[src/rtl/commit_store_buffer.sv]
// Commit store buffer: in-order FIFO of retired stores, drained one at a time to the
// data-memory bus with backoff on rejection, plus youngest-first load forwarding.
module commit_store_buffer #(
    parameter int unsigned SB_DEPTH    = 8,
    parameter int unsigned BACKOFF_CYC = 2,
    localparam int unsigned XLEN       = 32,
    localparam int unsigned CNT_W      = $clog2(SB_DEPTH + 1)
) (
    input  logic             clock,
    input  logic             reset,
    input  logic             store_en,
    input  logic [XLEN-1:0]  store_addr,
    input  logic [XLEN-1:0]  store_data,
    input  logic [1:0]       store_size,
    output logic             store_ready,
    input  logic             bus_busy,
    output logic [1:0]       proc2Dmem_command,
    output logic [XLEN-1:0]  proc2Dmem_addr,
    output logic [XLEN-1:0]  proc2Dmem_data,
    output logic [1:0]       proc2Dmem_size,
    input  logic [3:0]       mem2proc_response,
    input  logic             ld_query,
    input  logic [XLEN-1:0]  ld_addr,
    input  logic [1:0]       ld_size,
    output logic             ld_fwd_hit,
    output logic [XLEN-1:0]  ld_fwd_data,
    output logic             ld_conflict,
    output logic             sb_empty,
    output logic [CNT_W-1:0] sb_count,
    output logic             overflow_err
);

    localparam int unsigned PTR_W = $clog2(SB_DEPTH);
    localparam int unsigned BO_W  = $clog2(BACKOFF_CYC + 1);
    localparam logic [1:0] BUS_NONE  = 2'd0;
    localparam logic [1:0] BUS_STORE = 2'd2;

    typedef enum logic [1:0] {StIdle, StIssue, StBackoff} state_e;

    logic [SB_DEPTH-1:0] valid_q;
    logic [XLEN-1:0]     addr_q [SB_DEPTH];
    logic [XLEN-1:0]     data_q [SB_DEPTH];
    logic [1:0]          size_q [SB_DEPTH];
    logic [PTR_W-1:0]    head_q, tail_q;
    logic [CNT_W-1:0]    count_q;
    logic                overflow_q;
    state_e              state_q;
    logic [BO_W-1:0]     backoff_q;

    logic push, issue_now, pop, reject;

    // Size encoding 3 is treated as a word since the bus is only XLEN wide.
    function automatic logic [3:0] size_bytes(input logic [1:0] s);
        unique case (s)
            2'd0:    size_bytes = 4'd1;
            2'd1:    size_bytes = 4'd2;
            default: size_bytes = 4'd4;
        endcase
    endfunction

    function automatic logic [XLEN-1:0] size_mask(input logic [1:0] s);
        unique case (s)
            2'd0:    size_mask = 32'h0000_00ff;
            2'd1:    size_mask = 32'h0000_ffff;
            default: size_mask = 32'hffff_ffff;
        endcase
    endfunction

    // Handshake decode: ready from registered count only, issue gated by bus ownership.
    always_comb begin
        store_ready       = (count_q != CNT_W'(SB_DEPTH));
        push              = store_en && store_ready;
        issue_now         = (state_q == StIssue) && !bus_busy;
        pop               = issue_now && (mem2proc_response != 4'd0);
        reject            = issue_now && (mem2proc_response == 4'd0);
        proc2Dmem_command = issue_now ? BUS_STORE : BUS_NONE;
        proc2Dmem_addr    = addr_q[head_q];
        proc2Dmem_data    = data_q[head_q];
        proc2Dmem_size    = size_q[head_q];
        sb_empty          = (count_q == '0) && (state_q == StIdle);
        sb_count          = count_q;
        overflow_err      = overflow_q;
    end

    // FIFO storage, pointers, occupancy and sticky overflow flag.
    always_ff @(posedge clock) begin
        if (reset) begin
            valid_q    <= '0;
            head_q     <= '0;
            tail_q     <= '0;
            count_q    <= '0;
            overflow_q <= 1'b0;
            for (int i = 0; i < SB_DEPTH; i++) begin
                addr_q[i] <= '0;
                data_q[i] <= '0;
                size_q[i] <= '0;
            end
        end else begin
            if (store_en && !store_ready) overflow_q <= 1'b1;
            // Push and pop never target the same slot: that needs empty (no pop) or full (no push).
            if (push) begin
                valid_q[tail_q] <= 1'b1;
                addr_q[tail_q]  <= store_addr;
                data_q[tail_q]  <= store_data;
                size_q[tail_q]  <= store_size;
                tail_q          <= tail_q + PTR_W'(1);
            end
            if (pop) begin
                valid_q[head_q] <= 1'b0;
                head_q          <= head_q + PTR_W'(1);
            end
            if (push && !pop)      count_q <= count_q + CNT_W'(1);
            else if (!push && pop) count_q <= count_q - CNT_W'(1);
        end
    end

    // Drain FSM: IDLE waits for work, ISSUE drives the head, BACKOFF idles after a reject.
    always_ff @(posedge clock) begin
        if (reset) begin
            state_q   <= StIdle;
            backoff_q <= '0;
        end else begin
            unique case (state_q)
                StIdle: begin
                    if (count_q != '0) state_q <= StIssue;
                end
                StIssue: begin
                    if (pop) begin
                        state_q <= ((count_q > CNT_W'(1)) || push) ? StIssue : StIdle;
                    end else if (reject) begin
                        state_q   <= StBackoff;
                        backoff_q <= BO_W'(BACKOFF_CYC);
                    end
                end
                StBackoff: begin
                    // Last non-issue cycle when the counter is at 1; it hits 0 as ISSUE resumes.
                    if (backoff_q <= BO_W'(1)) state_q <= StIssue;
                    if (backoff_q != '0) backoff_q <= backoff_q - BO_W'(1);
                end
                default: state_q <= StIdle;
            endcase
        end
    end

    logic [PTR_W-1:0] idx;
    logic [XLEN:0]    ld_lo, ld_hi, e_lo, e_hi;
    logic [4:0]       shamt;
    logic             found;

    // Forwarding: scan youngest to oldest, the first overlapping valid entry decides.
    always_comb begin
        ld_fwd_hit  = 1'b0;
        ld_fwd_data = '0;
        ld_conflict = 1'b0;
        found       = 1'b0;
        idx         = '0;
        e_lo        = '0;
        e_hi        = '0;
        shamt       = '0;
        ld_lo       = {1'b0, ld_addr};
        ld_hi       = ld_lo + (XLEN+1)'(size_bytes(ld_size));
        if (ld_query) begin
            for (int i = 0; i < SB_DEPTH; i++) begin
                idx  = tail_q - PTR_W'(i + 1);
                e_lo = {1'b0, addr_q[idx]};
                e_hi = e_lo + (XLEN+1)'(size_bytes(size_q[idx]));
                if (!found && valid_q[idx] && (ld_lo < e_hi) && (e_lo < ld_hi)) begin
                    found = 1'b1;
                    if ((e_lo <= ld_lo) && (ld_hi <= e_hi)) begin
                        shamt       = {ld_addr[1:0] - addr_q[idx][1:0], 3'b000};
                        ld_fwd_hit  = 1'b1;
                        ld_fwd_data = (data_q[idx] >> shamt) & size_mask(ld_size);
                    end else begin
                        ld_conflict = 1'b1;
                    end
                end
            end
        end
    end

endmodule
[config.mk]
export PLATFORM = ihp-sg13g2
export DESIGN_NAME = commit_store_buffer
export DESIGN_NICKNAME = d
export VERILOG_FILES = /design/src/rtl/commit_store_buffer.sv
export SDC_FILE = /design/constraint.sdc
export NUM_CORES = 2
export LEC_CHECK = 0
export BUFFER_PORTS_ARGS = -buffer_cell sg13g2_buf_1
export CELL_PAD_IN_SITES_DETAIL_PLACEMENT = 1
export CELL_PAD_IN_SITES_GLOBAL_PLACEMENT = 1
export CORE_ASPECT_RATIO = 1.5
export CORE_MARGIN = 30
export CORE_UTILIZATION = 50
export CTS_BUF_LIST = sg13g2_buf_8
export CTS_CLUSTER_DIAMETER = 50
export DETAILED_ROUTE_END_ITERATION = 8
export HOLD_SLACK_MARGIN = 0.1
export PLACE_DENSITY_LB_ADDON = 0.1
export SETUP_SLACK_MARGIN = 0.05
export SYNTH_ARGS = -nofsm -noshare
export SYNTH_HDL_FRONTEND = slang
export SYNTH_SLANG_ARGS = --single-unit
[constraint.sdc]
create_clock -name clock -period 5.59 [get_ports clock]
set_input_delay 0.559 -clock clock [delete_from_list [all_inputs] [get_ports clock]]
set_output_delay 0.559 -clock clock [all_outputs]
set_load 0.05 [all_outputs]
==> metrics <==
status=complete, but fails checks; failing checks=fanout limit, setup timing; drt wl/cell=50.9 µm; Place WS=-0.752 ns; worst-path fanout max=8; WP data required=5.03 ns; number of vias per cell=8.06; crit path max-delay cell type=a221oi_1; worst setup path start=tail_q[0]$_SDFFE_PP0P_; post-layout min period=5.92 ns; initial antenna violation count=7; worst-margin pin slew=0.990 ns; Sw Ratio=0.321; GPL Wtd Cong=0.797; Arr. time, crit path=5.36 ns; leading area contributor after synthesis=dfrbpq_1; die outline height=795 µm; total core area=0.359 mm²; Crit. End Element=output pin; Final WS setup=-0.333 ns; Root Driver=buf_8; CTS sink count=557; Post-CTS Hold Buffers=0; area grow syn2layout=5.63%; fmax=0.169 GHz; worst reg2reg path depth=12; First-pass DRT Iterations=6; Leakage Power=9910 nW; Yosys cell types=46; IO buf count=216; DRT antenna net count=0; Seq pwr share=0.429; final net count=15000; Worst R2R End=data_q[2][21]$_SDFFCE_PN0P_; Post-Route WL=757000 µm; Pint=0.00897 W; Slew HR=0.605; Core Rows=194; DP HPWL=648000 µm; GR Util All Layers=0.213; Syn Std Cell Area=0.180 mm²; TNS Setup=-4.60 ns; share of cells above drive strength 1=0.0871; die area=0.437 mm²; sequential share of the synthesized area=0.152; Slew Limit Fails=0; share of the synthesized area in the top cell type=0.152; Synth area leaders=dfrbpq_1 15%, mux2_1 12%, mux4_1 12%; maximum buffer depth of the clock tree=3; final core occ=0.530; Final period util=1.06; Via Count=120000; Clk pin slew, worst setup/hold paths=0.04 ns; max-fanout violation count=1; GRT overflow=0; Max stage delay on crit path=0.48 ns; pin count of the biggest net entering global routing=17; DR iter-0 viols=14800; Syn Area/Cell=13.0 µm²; commonest cells in the synthesized netlist=1982 x nand2_1, 1633 x buf_1, 1218 x a21oi_1; total CTS buffers=89; IR drop worst, VDD=0.00573 V; Most used DFF post-synth=dfrbpq_1; P_sw=0.00424 W; max_cap viols=0; number of global-route vias before repair=108000; first-pass GRT wire length=1020000 µm; drc violations=0; r2r startpoint=tail_q[0]$_SDFFE_PP0P_; r2r setup slk=2.38 ns; H-tree depth=4; die width=550 µm; number of synthesized register bits=557; CP dominant cell by count=a221oi_1; crit path to=ld_fwd_data[17]; RSZ-0062 raised after global routing=true; CP Launch Type=flop; worst min path class=reg2reg; WS Path Type=reg2out; logic gate share of total power=0.385; Clock Skews=0.0273 ns; Clk pwr share=0.187; latest clock arrival within the worst-skew pair=0.41 ns; top-count cell post-synth=nand2_1; gate count after technology mapping=13800; Final Hold Violating Endpoints=0; initial core utilization=0.502; Pwr Density=69.5 mW/mm²; Final setup viols=34; Tap Cells=0; Synth warnings=1; CTS tree=built; io pins=218
through the flow:
stage / power (W) / cell area (µm²) / std cells / hold slack (ns)
5_1_grt: 0.0135 / 190000 / 14900 / 0.306
6_report: 0.0132 / 190000 / 14900 / 0.285
3_3_place_gp: 0.0104 / 180000 / 14300 / 0.272
3_5_place_dp: 0.0105 / 180000 / 14300 / 0.285
2_1_floorplan: 0.00920 / 184000 / 14400 / 0.292
4_1_cts: 0.0130 / 189000 / 14800 / 0.293
area by class of cell:
type / instances / area (µm²)
Fill cell: 26100 / 169000
Multi-Input combinational cell: 10400 / 127000
Timing Repair Buffer: 2948 / 27600
Sequential cell: 557 / 27300
Tie cell: 558 / 4050
Clock buffer: 98 / 2310
Inverter: 256 / 1430
Clock inverter: 6 / 49.0
Antenna cell: 9 / 49.0
what timing repair did:
action	CTS	global route
pin swaps	264	121
endpoints found under the setup margin	34	34
resized for setup	539	85
setup buffers	406	90
cloned	0	0
power groups by stage:
| stage | registers [W] | logic [W] | clock network [W] |
|---|---|---|---|
| floorplan | 0.00562 | 0.00358 | 0 |
| global placement | 0.00571 | 0.00467 | 0 |
| detailed placement | 0.00572 | 0.00477 | 0 |
| CTS | 0.00566 | 0.00492 | 0.00243 |
| global route | 0.00568 | 0.00530 | 0.00257 |
| finish | 0.00567 | 0.00509 | 0.00247 |
cells by family after synthesis:
logic type      after synthesis  share of synthesized area
compound gates             3042                      0.171
xor+xnor                    516                     0.0416
buf+inv                    2817                      0.146
flops                       557                      0.152
mux                        1759                      0.238
other cells                   2                  0.0000806
simple gates               5122                      0.251
worst min path at each step:
stage,cells after the start,to,startpoint,slack (ns)
global placement,2,overflow_err$_SDFFE_PP0P_,overflow_err$_SDFFE_PP0P_,0.27
floorplan,2,backoff_q[0]$_SDFFE_PP0P_,backoff_q[0]$_SDFFE_PP0P_,0.29
detailed placement,2,overflow_err$_SDFFE_PP0P_,overflow_err$_SDFFE_PP0P_,0.29
global route,3,state_q[1]$_SDFFE_PP0P_,bus_busy,0.31
CTS,2,overflow_err$_SDFFE_PP0P_,overflow_err$_SDFFE_PP0P_,0.29
finish,2,overflow_err$_SDFFE_PP0P_,overflow_err$_SDFFE_PP0P_,0.28
registers in the layout, summed over array words and instances, names as in the netlist, named ones only:
signal,count
data_q,256
size_q,16
head_q,3
sb_count,4
valid_q,8
tail_q,3
overflow_err,1
addr_q,256
state_q,2
backoff_q,2
per-layer routing:
metal   GRT usage  vias to the layer above  wire length [µm]
Metal1          -                    51100                 -
Metal2      0.524                    58000            338000
Metal3      0.249                    10400            255000
Metal4      0.116                      379            162000
Metal5   0.000161                        -              1950
cell usage in the layout, fill, tap and decap left out, drive strengths merged, types with 155 or more instances in the layout:
cell / count
and2: 318
buf: 3046
nand3: 407
nand4: 318
a221oi: 307
nand2: 1997
o21ai: 887
a21oi: 1248
inv: 262
mux4: 551
and4: 155
a21o: 204
a22oi: 396
nor4: 225
nor3: 295
xnor2: 475
tiehi: 557
mux2: 1208
nor2: 779
dfrbpq: 557
worst max-delay path: cells and delay by family, from the launching register on:
kind | cells | cell delay, ns
AND/OR/NAND/NOR | 7 | 1.03
multiplexers | 1 | 0.30
flip-flops | 1 | 0.21
XOR/XNOR | 1 | 0.13
buffers and inverters | 17 | 1.84
AO/OA/AOI/OAI | 7 | 1.44
(Power assumes the default switching activity.)
